$ cat src/rtl/pkt_pkg.sv
// pkt_pkg: shared framer/parser types, sizes and little-endian byte-swap helpers.
//   state_t          framer FSM states
//   HDR_BYTES        header bytes counted in msgLen (word0 + word1)
//   WORD_BYTES       bytes per bus word
//   to_le16/to_le32  byte swap into on-the-wire little-endian order
package pkt_pkg;
    typedef enum logic [1:0] {IDLE, HDR0, HDR1, PAYLOAD} state_t;
    localparam int HDR_BYTES = 8;
    localparam int WORD_BYTES = 4;
    function automatic logic [15:0] to_le16(input logic [15:0] v);
        return {v[7:0], v[15:8]};
    endfunction
    function automatic logic [31:0] to_le32(input logic [31:0] v);
        return {v[7:0], v[15:8], v[23:16], v[31:24]};
    endfunction
endpackage

$ cat src/rtl/pkt_framer_if.sv
// pkt_framer_if: command, payload and framed-output buses of the packet framer.
//   cmd_*      per-packet command (stream id, msgLen) and drop pulse cmd_err
//   pay_*      raw payload word stream
//   dataOut*   framed val/ready/last output to the parser
// Optional macro SEQ_GAP_INJECT_EN adds cmd_skip (sampled with the command).
// Modports: slave = framer side, master = environment side.
interface pkt_framer_if;
    logic        cmd_val;
    logic        cmd_ready;
    logic [15:0] cmd_stream;
    logic [15:0] cmd_len;
    logic        cmd_err;
`ifdef SEQ_GAP_INJECT_EN
    logic        cmd_skip;
`endif
    logic [31:0] pay_data;
    logic        pay_val;
    logic        pay_ready;
    logic [31:0] dataOut;
    logic        dataOut_val;
    logic        dataOut_ready;
    logic        dataOut_last;
    modport slave (
        input  cmd_val, cmd_stream, cmd_len, pay_data, pay_val, dataOut_ready,
`ifdef SEQ_GAP_INJECT_EN
        input  cmd_skip,
`endif
        output cmd_ready, cmd_err, pay_ready, dataOut, dataOut_val, dataOut_last
    );
    modport master (
        output cmd_val, cmd_stream, cmd_len, pay_data, pay_val, dataOut_ready,
`ifdef SEQ_GAP_INJECT_EN
        output cmd_skip,
`endif
        input  cmd_ready, cmd_err, pay_ready, dataOut, dataOut_val, dataOut_last
    );
endinterface

$ cat src/rtl/pkt_seq_table.sv
// pkt_seq_table: NUM_STREAMS x 32-bit sequence register file, reset to SEQ_INIT.
//   clk, reset          clock, synchronous active-high reset
//   rd_idx_i/rd_data_o  combinational read port
//   we_i/wr_idx_i/wr_data_i  synchronous write port
module pkt_seq_table #(
    parameter int          NUM_STREAMS = 16,
    parameter logic [31:0] SEQ_INIT    = 32'd1
) (
    input  logic                           clk,
    input  logic                           reset,
    input  logic [$clog2(NUM_STREAMS)-1:0] rd_idx_i,
    output logic [31:0]                    rd_data_o,
    input  logic                           we_i,
    input  logic [$clog2(NUM_STREAMS)-1:0] wr_idx_i,
    input  logic [31:0]                    wr_data_i
);
    logic [31:0] tbl_q [NUM_STREAMS];

    always_ff @(posedge clk) begin
        if (reset) begin
            for (int i = 0; i < NUM_STREAMS; i++) tbl_q[i] <= SEQ_INIT;
        end else if (we_i) begin
            tbl_q[wr_idx_i] <= wr_data_i;
        end
    end

    assign rd_data_o = tbl_q[rd_idx_i];
endmodule

$ cat src/rtl/pkt_framer.sv
// pkt_framer: frames command + payload words into header/seq/payload packets.
//   clk, reset  clock, synchronous active-high reset
//   bus         pkt_framer_if.slave: cmd_* command, pay_* payload, dataOut* framed output
// Word0 = LE {msgLen, streamId}, word1 = LE per-stream seq, then ceil(len/4)-2 payload words.
// Optional macro SEQ_GAP_INJECT_EN: cmd_skip=1 uses seq+1 and stores seq+2.
module pkt_framer
    import pkt_pkg::*;
#(
    parameter int          NUM_STREAMS = 16,
    parameter logic [31:0] SEQ_INIT    = 32'd1
) (
    input logic         clk,
    input logic         reset,
    pkt_framer_if.slave bus
);
    localparam int IW = $clog2(NUM_STREAMS);

    state_t      state_q;
    logic [15:0] stream_q;
    logic [15:0] len_q;
    logic [31:0] seq_q;
    logic [13:0] cnt_q;
    logic [31:0] data_q;
    logic        val_q;
    logic        last_q;
    logic        err_q;

    logic          adv;
    logic          accept;
    logic          len_ok;
    logic          tbl_we;
    logic [IW-1:0] idx;
    logic [31:0]   tbl_rd;
    logic [31:0]   seq_d;
    logic [14:0]   words;
    logic [13:0]   cnt_d;

    // Output register may load when empty or being drained this cycle.
    assign adv           = !val_q || bus.dataOut_ready;
    assign bus.cmd_ready = !reset && state_q == IDLE && adv;
    assign bus.pay_ready = !reset && state_q == PAYLOAD && adv;
    assign accept        = bus.cmd_val && bus.cmd_ready;
    assign len_ok        = bus.cmd_len >= 16'(HDR_BYTES);
    assign tbl_we        = accept && len_ok;
    assign idx           = bus.cmd_stream[IW-1:0];
    assign words         = 15'((32'(bus.cmd_len) + 32'(WORD_BYTES - 1)) / WORD_BYTES);
    assign cnt_d         = 14'(words - 15'd2);
`ifdef SEQ_GAP_INJECT_EN
    assign seq_d = tbl_rd + {31'd0, bus.cmd_skip};
`else
    assign seq_d = tbl_rd;
`endif

    pkt_seq_table #(.NUM_STREAMS(NUM_STREAMS), .SEQ_INIT(SEQ_INIT)) u_seq (
        .clk      (clk),
        .reset    (reset),
        .rd_idx_i (idx),
        .rd_data_o(tbl_rd),
        .we_i     (tbl_we),
        .wr_idx_i (idx),
        .wr_data_i(seq_d + 32'd1)
    );

    always_ff @(posedge clk) begin
        if (reset) begin
            state_q  <= IDLE;
            stream_q <= '0;
            len_q    <= '0;
            seq_q    <= '0;
            cnt_q    <= '0;
            data_q   <= '0;
            val_q    <= 1'b0;
            last_q   <= 1'b0;
            err_q    <= 1'b0;
        end else begin
            err_q <= accept && !len_ok;
            // Drained word leaves the register unless a new one loads below.
            if (adv) begin
                val_q  <= 1'b0;
                last_q <= 1'b0;
            end
            case (state_q)
                IDLE: if (tbl_we) begin
                    stream_q <= bus.cmd_stream;
                    len_q    <= bus.cmd_len;
                    seq_q    <= seq_d;
                    cnt_q    <= cnt_d;
                    state_q  <= HDR0;
                end
                HDR0: if (adv) begin
                    data_q  <= {to_le16(len_q), to_le16(stream_q)};
                    val_q   <= 1'b1;
                    state_q <= HDR1;
                end
                HDR1: if (adv) begin
                    data_q  <= to_le32(seq_q);
                    val_q   <= 1'b1;
                    last_q  <= cnt_q == '0;
                    state_q <= cnt_q == '0 ? IDLE : PAYLOAD;
                end
                PAYLOAD: if (bus.pay_val && bus.pay_ready) begin
                    data_q  <= bus.pay_data;
                    val_q   <= 1'b1;
                    last_q  <= cnt_q == 14'd1;
                    cnt_q   <= cnt_q - 14'd1;
                    state_q <= cnt_q == 14'd1 ? IDLE : PAYLOAD;
                end
                default: state_q <= IDLE;
            endcase
        end
    end

    assign bus.dataOut      = data_q;
    assign bus.dataOut_val  = val_q;
    assign bus.dataOut_last = last_q;
    assign bus.cmd_err      = err_q;
endmodule

$ cat src/flat_wrapper.sv
// flat-port wrapper written by rule: the top's interface ports become plain ports
module pkt_framer_flat import pkt_pkg::*;
#(
    parameter int          NUM_STREAMS = 16,
    parameter logic [31:0] SEQ_INIT    = 32'd1
)
  (clk, reset, bus_cmd_val, bus_cmd_stream, bus_cmd_len, bus_pay_data, bus_pay_val, bus_dataOut_ready, bus_cmd_ready, bus_cmd_err, bus_pay_ready, bus_dataOut, bus_dataOut_val, bus_dataOut_last);
  pkt_framer_if bus_i ();
  input logic clk;
  input logic reset;
  input wire logic [$bits(bus_i.cmd_val)-1:0] bus_cmd_val;
  input wire logic [$bits(bus_i.cmd_stream)-1:0] bus_cmd_stream;
  input wire logic [$bits(bus_i.cmd_len)-1:0] bus_cmd_len;
  input wire logic [$bits(bus_i.pay_data)-1:0] bus_pay_data;
  input wire logic [$bits(bus_i.pay_val)-1:0] bus_pay_val;
  input wire logic [$bits(bus_i.dataOut_ready)-1:0] bus_dataOut_ready;
  output wire logic [$bits(bus_i.cmd_ready)-1:0] bus_cmd_ready;
  output wire logic [$bits(bus_i.cmd_err)-1:0] bus_cmd_err;
  output wire logic [$bits(bus_i.pay_ready)-1:0] bus_pay_ready;
  output wire logic [$bits(bus_i.dataOut)-1:0] bus_dataOut;
  output wire logic [$bits(bus_i.dataOut_val)-1:0] bus_dataOut_val;
  output wire logic [$bits(bus_i.dataOut_last)-1:0] bus_dataOut_last;
  assign bus_i.cmd_val = bus_cmd_val;
  assign bus_i.cmd_stream = bus_cmd_stream;
  assign bus_i.cmd_len = bus_cmd_len;
  assign bus_i.pay_data = bus_pay_data;
  assign bus_i.pay_val = bus_pay_val;
  assign bus_i.dataOut_ready = bus_dataOut_ready;
  assign bus_cmd_ready = bus_i.cmd_ready;
  assign bus_cmd_err = bus_i.cmd_err;
  assign bus_pay_ready = bus_i.pay_ready;
  assign bus_dataOut = bus_i.dataOut;
  assign bus_dataOut_val = bus_i.dataOut_val;
  assign bus_dataOut_last = bus_i.dataOut_last;
  pkt_framer #(.NUM_STREAMS(NUM_STREAMS), .SEQ_INIT(SEQ_INIT)) u_core (.clk(clk), .reset(reset), .bus(bus_i));
endmodule
$ cat config.mk
export PLATFORM = asap7
export DESIGN_NAME = pkt_framer_flat
export DESIGN_NICKNAME = d
export VERILOG_FILES = /design/src/rtl/pkt_pkg.sv /design/src/rtl/pkt_framer_if.sv /design/src/rtl/pkt_seq_table.sv /design/src/rtl/pkt_framer.sv /design/src/flat_wrapper.sv
export SDC_FILE = /design/constraint.sdc
export NUM_CORES = 1
export LEC_CHECK = 0
export BUFFER_PORTS_ARGS = -buffer_cell BUFx3_ASAP7_75t_R
export CAP_MARGIN = 20
export CORE_ASPECT_RATIO = 0.6
export CORE_MARGIN = 0.5
export CORE_UTILIZATION = 46
export CORNER = WC
export CTS_CLUSTER_DIAMETER = 20
export DETAILED_ROUTE_END_ITERATION = 8
export SYNTH_ARGS = -nofsm -noshare
export SYNTH_HDL_FRONTEND = slang
export SYNTH_SLANG_ARGS = --single-unit
$ cat constraint.sdc
# times in ps, capacitances in fF
create_clock -name clk -period 800 [get_ports clk]
set_clock_uncertainty 15 [all_clocks]
set_input_delay 120 -clock clk [delete_from_list [all_inputs] [get_ports clk]]
set_output_delay 120 -clock clk [all_outputs]
set_load 3 [all_outputs]
Yosys cells after proc, flatten, opt, wreduce, memory -nomap -nowiden
Memory sizes are Yosys's and may differ from the RTL's. Index checks and enable logic that the tools add are counted. W data, S select, Z words.

Add/subtract/negate cells: 4. Multipliers: 0. Div/mod/pow operators: 0. $lt $le $gt $ge: 1. Equality and inequality tests: 8. Shifts and indexed selects: 0. Multiplexer cells: 30. Bitwise operators: 0. Reductions and logical operators: 22.

Operators with widths (number): $mux W32 (4); $pmux W32 S3 (1); $add A32 B1 Y32 const B (1); $reduce_or A32 Y1 (1); $mux W14 (2); $pmux W14 S2 (1); $add A16 B2 Y16 const B (1); $ge A16 B4 Y1 const B (1); $eq A14 B1 Y1 const B (1); $logic_not A14 Y1 (1); $sub A14 B1 Y14 const B (1); $sub A14 B2 Y14 const B (1); $mux W1 (12); $mux W2 (6); $logic_and A1 B1 Y1 (8); $pmux W2 S4 (1); $reduce_and A4 Y1 (2); $ne A2 B1 Y1 const B (3); $eq A2 B2 Y1 const B (2); $mux W4 (1); $pmux W1 S2 (2); $logic_not A1 Y1 (3); $reduce_and A3 Y1 (1); $reduce_bool A3 Y1 (1); other kinds (7) (7).

Register bits: 115. Latch bits: 0. RAM bits: 512. Bits in read-only memories: 0. Input bits: 69. Output and inout port bits: 37. Word-level logic and storage cells: 75. Memories: 1.

Memories: u_core.u_seq.tbl_q (depth 16, bits a word 32, rd ports 1, clocked after Yosys merged registers in 0, write ports 16, line pkt_seq_table.sv:17) `logic [31:0] tbl_q [NUM_STREAMS];`.

Logic depth before layout (Yosys ltp)
Gate-level depths: netlist of the first run.

Word-level depth: 10. Gate-level depth with buffers: 15. Mapped depth without buffers: 9.

Hierarchy
Synthesis of the first run repeated with hierarchy kept, for this count alone.

Cells, all modules: 3817. Area, all modules: 478.268 um^2.

By module, submodules not included: pkt_seq_table (times used 1, cells each 3024, area an instance 377.549 um^2, seq. area each 149.299 um^2); pkt_framer (times used 1, cells each 793, area an instance 100.719 um^2, seq. area each 33.534 um^2).

Least setup slack after synthesis of the first run
No wires, ideal clock.

Path kind: in2reg. Start: input bus_cmd_stream[1]. End: memory u_core.u_seq.tbl_q[4][27]. Library setup time: 29.9 ps. Arrival: 696.1 ps. Setup slack: 59.0 ps. Cell stages on the path: 15. Path buffers: 6. Cells stage by stage: BUFx12f BUFx12f OR2x2 BUFx6f BUFx12f OAI21x1 AO221x1 AND4x2 AND3x1 BUFx6f AND4x1 AND3x1 XNOR2x2 BUFx12f OAI21x1.

RTL lines: from (decl) (line flat_wrapper.sv:12) `input wire logic [$bits(bus_i.cmd_stream)-1:0] bus_cmd_stream;`; to (decl) (line pkt_seq_table.sv:17).

==> results of run 1 <==
==> worst paths after layout <==
kind | depth (start not counted) | slack (ps) | startpoint | end
max | 11 | 76 | bus_cmd_stream[1] | u_core.u_seq.tbl_q[10][31]
min | 2 | 15 | bus_cmd_stream[15] | u_core.stream_q[15]
max reg2reg | 11 | 88 | u_core.u_seq.tbl_q[10][0] | u_core.u_seq.tbl_q[8][24]
min reg2reg | 2 | 77 | u_core.u_seq.tbl_q[14][27] | u_core.u_seq.tbl_q[14][27]
==> logic make-up (layout without fill, tap and decap cells) <==
family          count (synthesis)  count (layout)  synth area share
xor+xnor                       36              36            0.0125
simple gates                 1018            1018             0.196
compound gates               1181            1181             0.286
flops                         627             627             0.396
buf+inv                       747             762             0.109
==> power by group through the flow <==
stage          combinational (mW)  clock (mW)  sequential, mW
2_1_floorplan               0.383           0           0.865
5_1_grt                     0.473       0.576           0.847
6_report                    0.455       0.554           0.845
4_1_cts                     0.451       0.555           0.845
3_3_place_gp                0.447           0           0.870
3_5_place_dp                0.450           0           0.871
==> Yosys cell counts, drive strengths merged (3+ instances only) <==
cell / instances
AND5: 8
AOI211: 3
OA33: 37
OAI21: 426
OA21: 205
XNOR2: 25
XOR2: 11
NAND2: 326
NAND3: 3
BUF: 410
AO32: 3
OR4: 23
AND3: 63
AND2: 68
NOR2: 71
INV: 337
AOI21: 22
OR3: 406
AO21: 157
OAI22: 3
DFFHQN: 627
OA211: 312
AND4: 31
OR2: 18
AO221: 11
==> timing repair <==
| action | 4_1_cts | 5_1_grt |
|---|---|---|
| resized for setup | 0 | 0 |
| hold endpoints to repair | 2 | 0 |
| setup endpoints to repair | 0 | 0 |
| hold buffers | 2 | 0 |
==> registers in the layout, indices dropped and copies added, names as in the netlist <==
signal / flops
u_core.u_seq.tbl_q: 512
u_core.bus.dataOut: 32
u_core.bus.dataOut_val: 1
u_core.cnt_q: 14
u_core.seq_q: 32
u_core.stream_q: 16
u_core.bus.cmd_err: 1
u_core.bus.dataOut_last: 1
u_core.state_q: 2
u_core.len_q: 16
==> placed cells by master, fill, tap and decap left out, drive strengths merged, types with 71 or more instances in the layout <==
cell type | netlist | final
NOR2 | 71 | 71
AO21 | 157 | 157
OA21 | 205 | 205
DFFHQN | 627 | 627
INV | 337 | 345
OA211 | 312 | 312
OR3 | 406 | 406
BUF | 410 | 417
OAI21 | 426 | 426
NAND2 | 326 | 326
==> worst reg2reg max path: cells and delay by family (launching register included) <==
| kind | cells | stage delay [ps] |
|---|---|---|
| simple gates | 4 | 233 |
| compound gates | 4 | 170 |
| buf+inv | 2 | 113 |
| flops | 1 | 88 |
| xor+xnor | 1 | 65 |
==> per-layer routing <==
metal,GRT usage,vias to the layer above,routed length [um]
M4,0.0490,231,1830
M5,0.0141,2,201
M6,0,0,1
M1,-,12300,-
M3,0.254,2818,5570
M2,0.381,19500,5400
M7,0,-,0
==> layout make-up <==
type	count	area, um^2
fill	4865	510
multi-input combinational	2235	228
sequential	627	183
timing repair buffer	364	34.6
inverter	337	14.9
clock buffer	53	14.1
tap	226	6.59
clock inverter	8	0.627
==> impl_results.md, run 1 <==
- Outcome: finished, final reports clean
- Warnings, synthesis: 1
- Synth Instances: 3609
- Die Y-Extent: 25.5 um
- CP Data Required Time: 907 ps
- Diode count: 0
- Post-Synthesis Cell Area: 461 um^2
- Post-CTS setup buffers: 0
- Flop pwr share: 0.456
- Max Cap Violations: 0
- Crit path time final: 724 ps
- Worst slew margin: 0.0905
- CP bufs+invs: 2
- VDD IR max: 2030 uV
- CTS tree: done
- Iteration-0 DRC count of the detailed router: 1239
- Clock Path Buffers: 3
- Internal power: 1.30 mW
- Post-synthesis sequential area ratio: 0.396
- Setup slack at placement: -18.1 ps
- Combinational Power Share: 0.245
- Clock root buffer: BUFx8
- Ratio of cells with drive above 1 in the final layout: 0.306
- Syn nets: 3678
- CP top delay family: simple AND/OR/NAND/NOR gates
- Std cell rows: 90
- Final-report hold violation count: 0
- Finished Core Util: 0.486
- Worst Setup Slack, final: 76.3 ps
- Post-DP Area: 467 um^2
- Crit Path Max Fanout: 20
- NetSw: 547 uW
- Ports: 106
- Crit-path cells: BUFx12 > BUFx2 > OR2x2 > NOR2x1 > OR4x1 > AND4x1 > AND3x1 > AND2x2 > AND5x1 > XNOR2x2 > OA21x2
- Final net count: 3668
- GRT Resource Usage Total: 0.142
- Area growth, synth to finish: 4.46%
- HPWL Detailed: 8370 um
- WL/cell: 3.38 um
- # DRC: 0
- Crit-path max cell delay: 93 ps
- Crit start category: input port
- Vias in the first global route: 29400
- Largest net degree at the start of global routing: 115
- Slew Viols, Final: 0
- Post-route setup TNS: 0 ps
- Final std cell area, no fill: 482 um^2
- Num CTS Buffers: 34
- Post-route ant nets: 0
- Routability cong.: 0.594
- Main flop type after synthesis: DFFHQNx1
- Non-Filler Instances: 3850
- Finish-stage setup viols: 0
- Yosys top cell by area: DFFHQNx1
- Skew-Pair Late Insertion Delay: 141 ps
- #FFs+latches synth: 627
- Placed Cells: 3787
- First drt pass iteration count: 4
- Sw Share: 0.295
- First-pass GRT wire length: 18600 um
- Die Wd: 41.9 um
- Vias/cell: 9.05
- Vias: 34800
- DIE AREA: 1070 um^2
- Mapped Avg Cell Area: 0.128 um^2
- Total wire length: 13000 um
- Worst Setup End Kind: flop
- Synth cell types: 36
- Yosys top cell area share: 0.396
- Core box area: 992 um^2
- Fin Hold WS: 14.8 ps
- Port-buffer cells: 105
- Period Utilization, post-route: 0.905
- Ranking of synthesized cells by area: DFFHQNx1, OAI21x1, OA211x2, OR3x1, NAND2x1
- WP data arrival: 831 ps
- FFs w/ async S/R, synth: 0
- H-tree depth: 2
- Clock power share: 0.299
- Critical path's slowest cell: XNOR2x2
- RSZ-0062 raised after global routing: no
- Worst-Margin Slew: 291 ps
- Worst Setup Path Type: input port to flop
- Worst-path clk slew: 24 ps
- Lkg Pwr: 6700 nW
- Total gr overflow: 0
- Power density cells: 3850 nW/um^2
- Initial Util: 0.465
- Fmax: 1.38 GHz
- Number of clock sinks: 627
- Pwr Total: 1.85 mW
- Hold/Removal Path Class: input port to flop
(Power assumes the default switching activity.)
==> run 2, diff against run 1 <==
--- a/config.mk
+++ b/config.mk
@@ -13,6 +13,7 @@
 export CORNER = WC
 export CTS_CLUSTER_DIAMETER = 20
 export DETAILED_ROUTE_END_ITERATION = 8
+export PLACE_DENSITY = 0.72
 export SYNTH_ARGS = -nofsm -noshare
 export SYNTH_HDL_FRONTEND = slang
 export SYNTH_SLANG_ARGS = --single-unit
==> run 2 against run 1 <==
Effect of this change:
- via count shrank 1.7%
- flip-flop and latch count is the same
- worst hold slack lost 6.8 ps
- sequential power shrank 0.5%
- clock-buffer cell count shrank 3
- largest cell class unchanged
- non-clock buffer count grew 3
- final area is essentially flat
- core utilization is essentially flat
==> impl_results.md, run 2 (synthesis results as in run 1) <==
- Outcome: finished, final reports clean
- Worst reg-to-reg setup slack: 116 ps (+28 ps)
- Crit Path Max Fanout: 16 (-20%)
- Crit path time final: 684 ps (-40.1 ps)
- Worst setup path start: u_core.u_seq.tbl_q[15][12]
- Max Cap Violations: 0 (unchanged)
- RSZ-0062 raised after global routing: no
- Wire length on M3: 4980 um (-11%)
- Fin Hold WS: 7.97 ps (-6.78 ps)
- WL/cell: 3.10 um (-8.3%)
- Pwr Total: 1.85 mW (about the same)
- Power density cells: 3850 nW/um^2 (about the same)
- Worst-Margin Slew: 303 ps (+12.2 ps)
- Iteration-0 DRC count of the detailed router: 1127 (-9.0%)
- Total gr overflow: 0 (unchanged)
- FF+latch area: 183 um^2 (unchanged)
- FF-to-FF Start: u_core.u_seq.tbl_q[15][12]
- Most flops, register: u_core.u_seq.tbl_q
- Post-CTS setup buffers: 0 (unchanged)
- Worst-path clk slew: 30 ps (+5 ps)
- Crit-path max cell delay: 104 ps (+11 ps)
- CP Data Required Time: 900 ps (-7 ps)
- HPWL Detailed: 7600 um (-9.1%)
- CTS tree: done
- Area taken by multi-input logic gates: 228 um^2 (unchanged)
- Most common cell after layout, fill and taps aside: DFFHQNx1
- Worst Reg2Reg Path Length in Cells: 10 (-1)
- DIE AREA: 1070 um^2 (unchanged)
- Clock Path Buffers: 3 (unchanged)
- Finished Core Util: 0.486 (about the same)
- First drt pass iteration count: 5 (+1)
- Critical path's slowest cell: XNOR2x2
- Port-buffer cells: 105 (unchanged)
- Post-route ant nets: 0 (unchanged)
- Critical path capture point: u_core.u_seq.tbl_q[5][27]
- Crit start category: flop
- Crit-path cells: NAND2x1 > OA211x2 > OA33x2 > AND2x2 > AND5x1 > BUFx3 > AND4x1 > AND3x1 > XNOR2x2 > OAI21x1
- GRT Resource Usage Total: 0.130 (-0.0125)
- Ratio of cells with drive above 1 in the final layout: 0.306 (-0.000767)
- Total wire length: 11900 um (-8.4%)
- FF-to-FF End: u_core.u_seq.tbl_q[5][27]
- Period Utilization, post-route: 0.855 (-0.0501)
- Num CTS Buffers: 30 (-12%)
- Finish-stage setup viols: 0 (unchanged)
- Hold/Removal Path Class: input port to flop
- Diode count: 0 (unchanged)
- Worst Setup Path Type: flop to flop
- Worst Setup End Kind: flop
- Die Wd: 41.9 um (unchanged)
- Worst slew margin: 0.0524 (-0.0381)
- WP data arrival: 783 ps (-47 ps)
- Core box area: 992 um^2 (unchanged)
- Largest net degree at the start of global routing: 97 (-16%)
- VDD IR max: 2210 uV (+8.9%)
- Max reg flops: 512 (unchanged)
- # DRC: 0 (unchanged)
- M4 wire len: 2010 um (+9.7%)
- Lkg Pwr: 6680 nW (-0.20%)
- Area growth, synth to finish: 4.44% (about the same)
- Fmax: 1.46 GHz (+5.9%)
- Final net count: 3667 (-0.027%)
- Clock root buffer: BUFx8
- H-tree depth: 1 (-1)
- Post-route setup TNS: 0 ps (unchanged)
- Vias/cell: 8.90 (-1.6%)
- Placed Cells: 3766 (-0.55%)
- Slew Viols, Final: 0 (unchanged)
- Ports: 106 (unchanged)
- Final-report hold violation count: 0 (unchanged)
- Std cell rows: 90 (unchanged)
- Commonest cells after routing, fill and taps aside: DFFHQNx1, OAI21x1, OR3x1, INVx1, NAND2x1
- Die Y-Extent: 25.5 um (unchanged)
- First-pass GRT wire length: 17300 um (-7.0%)
- Number of clock sinks: 627 (unchanged)
- Routability cong.: 0.601 (+1.3%)
- Filler cell count: 4676 (-3.9%)
- Initial Util: 0.465 (unchanged)
- Routed M2 length: 4750 um (-12%)
- Vias in the first global route: 28100 (-4.2%)
- Skew-Pair Late Insertion Delay: 158 ps (+18 ps)
- Non-Filler Instances: 3846 (-0.10%)
- Vias: 34200 (-1.7%)
-- run 2: cell count changes in the layout (fill, tap and decap cells not counted), sizes merged --
cell and delta:
CKINVDC +1, INV -5
-- run 2: routing by layer --
metal  share of wire  vias to the layer above  track usage
M6           0.00059                        0            0
M5             0.015                        7       0.0104
M4              0.17                      215       0.0423
M3              0.42                     2914        0.225
M7                 0                        -            0
M1                 -                    12300            -
M2              0.40                    18800        0.359
-- run 2: where the power goes --
part | switching [mW] | total (mW) | internal, mW
Clock | 0.254 | 0.563 | 0.309
Combinational | 0.251 | 0.449 | 0.194
Sequential | 0.0302 | 0.841 | 0.810
-- run 2: worst min-delay path by stage --
stage / slack, ps / endpoint / depth (start not counted) / start
after global routing: 0.03 / u_core.len_q[13] / 2 / bus_cmd_len[13]
after detailed placement: 76 / u_core.u_seq.tbl_q[2][30] / 2 / u_core.u_seq.tbl_q[2][30]
final: 8 / u_core.len_q[12] / 2 / bus_cmd_len[12]
after global placement: 75 / u_core.u_seq.tbl_q[7][30] / 2 / u_core.u_seq.tbl_q[7][30]
after CTS: 2 / u_core.len_q[4] / 2 / bus_cmd_len[4]
after floorplan: 74 / u_core.u_seq.tbl_q[10][28] / 2 / u_core.u_seq.tbl_q[10][28]
-- run 2: through the flow --
step / setup slack [ps] / area, um^2
final: 116 / 482
after global placement: -3.64 / 465
after detailed placement: -4.35 / 465
after CTS: 123 / 482
after floorplan: 59.0 / 461
after global routing: 104 / 482
-- run 2: layout make-up --
cell class              count  share of cell area
clock inverters             4             0.00124
well taps                 226              0.0137
clock buffers              50              0.0302
multi-input cells        2235               0.474
inverters                 337              0.0309
flip-flops and latches    627               0.380
repair buffers            367              0.0709
-- run 2: critical path: cells and delay by family, from the launching register on --
family	cells	cell delay (ps)
xor+xnor	1	104
flops	1	94
compound gates	3	116
buf+inv	1	45
simple gates	5	258
-- run 2: repair_timing --
action / 4_1_cts / 5_1_grt
endpoints found under the hold margin: 24 / 3
hold buffers: 23 / 3
gates resized for setup: 0 / 0
==> run 3, diff against run 2 <==
--- a/config.mk
+++ b/config.mk
@@ -8,12 +8,12 @@
 export BUFFER_PORTS_ARGS = -buffer_cell BUFx3_ASAP7_75t_R
 export CAP_MARGIN = 20
 export CORE_ASPECT_RATIO = 0.6
-export CORE_MARGIN = 0.5
 export CORE_UTILIZATION = 46
 export CORNER = WC
 export CTS_CLUSTER_DIAMETER = 20
 export DETAILED_ROUTE_END_ITERATION = 8
 export PLACE_DENSITY = 0.72
+export REMOVE_ABC_BUFFERS = 1
 export SYNTH_ARGS = -nofsm -noshare
 export SYNTH_HDL_FRONTEND = slang
 export SYNTH_SLANG_ARGS = --single-unit
==> run 3 against run 2 <==
Effect of this change:
- via count is 0.69% lower
- critical path depth up 1
- setup slack better by 0.098 ps
- power fell by 2.9%
- die area increased by 6.4%
- final area is essentially flat
- clock-buffer cell count fell by 1
- core utilization hardly changed
- wire length decreased by 1.0%
- maximum frequency about the same
==> impl_results.md, run 3 (synthesis results as in run 1) <==
- Max reg flops: 512 (unchanged)
- WL/cell: 3.05 um (-1.5%)
- Port-buffer cells: 105 (unchanged)
- Setup slack at placement: 6.64 ps (+11.0 ps)
- DIE AREA: 1140 um^2 (+6.4%)
- Hold Path Stages: 2 (unchanged)
- Final net count: 3683 (+0.44%)
- CTS tree: done
- Flop pwr share: 0.468 (+0.014)
- Final-report hold violation count: 0 (unchanged)
- Critical path's slowest cell: AND4x2
- First-pass GRT wire length: 17100 um (-0.94%)
- RSZ-0062 raised after global routing: no
- Vias: 34000 (-0.69%)
- Lkg Pwr: 6660 nW (-0.31%)
- Worst Setup Path Type: flop to flop
- FF-to-FF Start: u_core.u_seq.tbl_q[7][6]
- Worst reg-to-reg setup slack: 116 ps (about the same)
- WP data arrival: 786 ps (+3 ps)
- Crit start category: flop
- Initial Util: 0.465 (unchanged)
- Wire length on M3: 5080 um (+2.1%)
- # DRC: 0 (unchanged)
- Iteration-0 DRC count of the detailed router: 1028 (-8.8%)
- VDD IR max: 2220 uV (+0.29%)
- Crit path time final: 684 ps (-0.0980 ps)
- Max Cap Violations: 0 (unchanged)
- Clock root buffer: BUFx8
- Finish-stage setup viols: 0 (unchanged)
- Largest net degree at the start of global routing: 99 (+2.1%)
- Hold/Removal Path Class: input port to flop
- CP Data Required Time: 903 ps (+3 ps)
- Post-route ant nets: 0 (unchanged)
- Endpoint, Worst Hold: u_core.len_q[9]
- Std cell rows: 90 (unchanged)
- Crit-path cells: NAND2x1 > OA211x2 > OA33x2 > AND2x2 > AND4x1 > AND4x2 > BUFx6f > AND4x1 > XNOR2x2 > BUFx6f > OAI21x1
- Ports: 106 (unchanged)
- Diode count: 0 (unchanged)
- Worst Setup End Kind: flop
- Core box area: 992 um^2 (unchanged)
- Power density cells: 3740 nW/um^2 (-2.9%)
- Worst-path clk slew: 27 ps (-3 ps)
- Die Y-Extent: 26.5 um (+3.9%)
- HPWL Detailed: 7540 um (-0.83%)
- Combinational Power Share: 0.251 (+0.009)
- Finished Core Util: 0.486 (about the same)
- Commonest cells after routing, fill and taps aside: DFFHQNx1, OAI21x1, OR3x1, INVx1, NAND2x1
- Crit Path Max Fanout: 13 (-3)
- Uppermost routed layer: M7
- Ratio of cells with drive above 1 in the final layout: 0.309 (+0.00344)
- Worst Reg2Reg Path Length in Cells: 11 (+1)
- Post-route setup TNS: 0 ps (unchanged)
- Worst slew margin: 0.112 (+0.0597)
- Vias in the first global route: 28300 (+0.65%)
- Slew Viols, Final: 0 (unchanged)
- Total wire length: 11800 um (-1.0%)
- Worst-Margin Slew: 284 ps (-19.1 ps)
- Period Utilization, post-route: 0.854 (about the same)
- Vias/cell: 8.80 (-1.2%)
- Clock Path Buffers: 3 (unchanged)
- FF-to-FF End: u_core.u_seq.tbl_q[9][19]
- Sw Share: 0.296 (+0.00734)
- Area growth, synth to finish: 4.41% (about the same)
- Worst Setup Slack, final: 116 ps (+0.0980 ps)
- Fmax: 1.46 GHz (about the same)
- H-tree depth: 1 (unchanged)
- Routability cong.: 0.593 (-1.4%)
- Clock power share: 0.282 (-0.022)
- Post-CTS sizing: 0 (unchanged)
- M4 wire len: 1920 um (-4.3%)
- First drt pass iteration count: 4 (-1)
- Num CTS Buffers: 30 (unchanged)
- Outcome: finished, final reports clean
- Most flops, register: u_core.u_seq.tbl_q
- Internal power: 1.26 mW (-4.0%)
- Most common cell after layout, fill and taps aside: DFFHQNx1
- Die Wd: 42.9 um (+2.4%)
- GRT Resource Usage Total: 0.119 (-0.0107)
- Crit-path max cell delay: 99 ps (-5 ps)
- Worst Hold Launch: bus_cmd_len[9]
- Number of clock sinks: 627 (unchanged)
- Total gr overflow: 0 (unchanged)
- NetSw: 532 uW (-0.47%)
- Routed M2 length: 4560 um (-3.8%)
- Skew-Pair Late Insertion Delay: 160 ps (+2 ps)
-- run 3: cell types whose count changed in the layout (fill, tap and decap cells not counted), sizes merged --
cell / change
INV: +2
CKINVDC: +1
BUF: +15
-- run 3: worst max-delay path by stage --
stage / depth (start not counted) / to / startpoint / slack [ps]
finish: 11 / u_core.u_seq.tbl_q[9][19] / u_core.u_seq.tbl_q[7][6] / 116
global route: 11 / u_core.u_seq.tbl_q[2][19] / u_core.u_seq.tbl_q[7][6] / 108
CTS: 11 / u_core.u_seq.tbl_q[2][11] / u_core.u_seq.tbl_q[11][5] / 137
detailed placement: 14 / u_core.u_seq.tbl_q[8][22] / bus_cmd_stream[1] / 7
global placement: 14 / u_core.u_seq.tbl_q[10][22] / bus_cmd_stream[1] / 7
floorplan: 7 / u_core.cnt_q[0] / reset / -1065
-- run 3: area by class of cell --
| class | count | area, um^2 |
|---|---|---|
| fillers | 4694 | 510 |
| multi-input cells | 2235 | 228 |
| flip-flops and latches | 627 | 183 |
| repair buffers | 383 | 35.9 |
| inverters | 337 | 14.9 |
| clock buffers | 49 | 12.2 |
| well taps | 226 | 6.59 |
| clock inverters | 7 | 1.06 |
-- run 3: worst max-delay path: cells and delay by family (launching register included) --
kind            cells  cell delay (ps)
flops               1               92
buf+inv             2               95
xor+xnor            1               61
simple gates        5              257
compound gates      3              107
-- run 3: power by group through the flow --
stage	sequential (mW)	clock [mW]	combinational, mW
2_1_floorplan	0.873	0	0.332
3_3_place_gp	0.868	0	0.442
3_5_place_dp	0.868	0	0.444
4_1_cts	0.842	0.504	0.446
5_1_grt	0.843	0.525	0.469
6_report	0.842	0.506	0.451
-- run 3: layer usage --
layer	vias to the layer above	GRT usage
M1	12400	-
M2	18600	0.322
M3	2826	0.215
M4	240	0.0339
M5	8	0.0116
M6	2	0.000916
M7	-	0.000246
-- run 3: repair_timing --
item | in CTS | in global routing
setup buffers | 0 | 0
endpoints found under the hold margin | 20 | 6
hold buffers | 21 | 6
-- run 3: through the flow --
step | total power [mW] | std cells | instance area (um^2) | hold WS, ps
2_1_floorplan | 1.20 | 3199 | 426 | 73.8
3_3_place_gp | 1.31 | 3781 | 466 | 75.8
3_5_place_dp | 1.31 | 3781 | 466 | 75.8
4_1_cts | 1.79 | 3858 | 481 | 0.249
5_1_grt | 1.84 | 3864 | 482 | 0.628
6_report | 1.80 | 3864 | 482 | 7.97
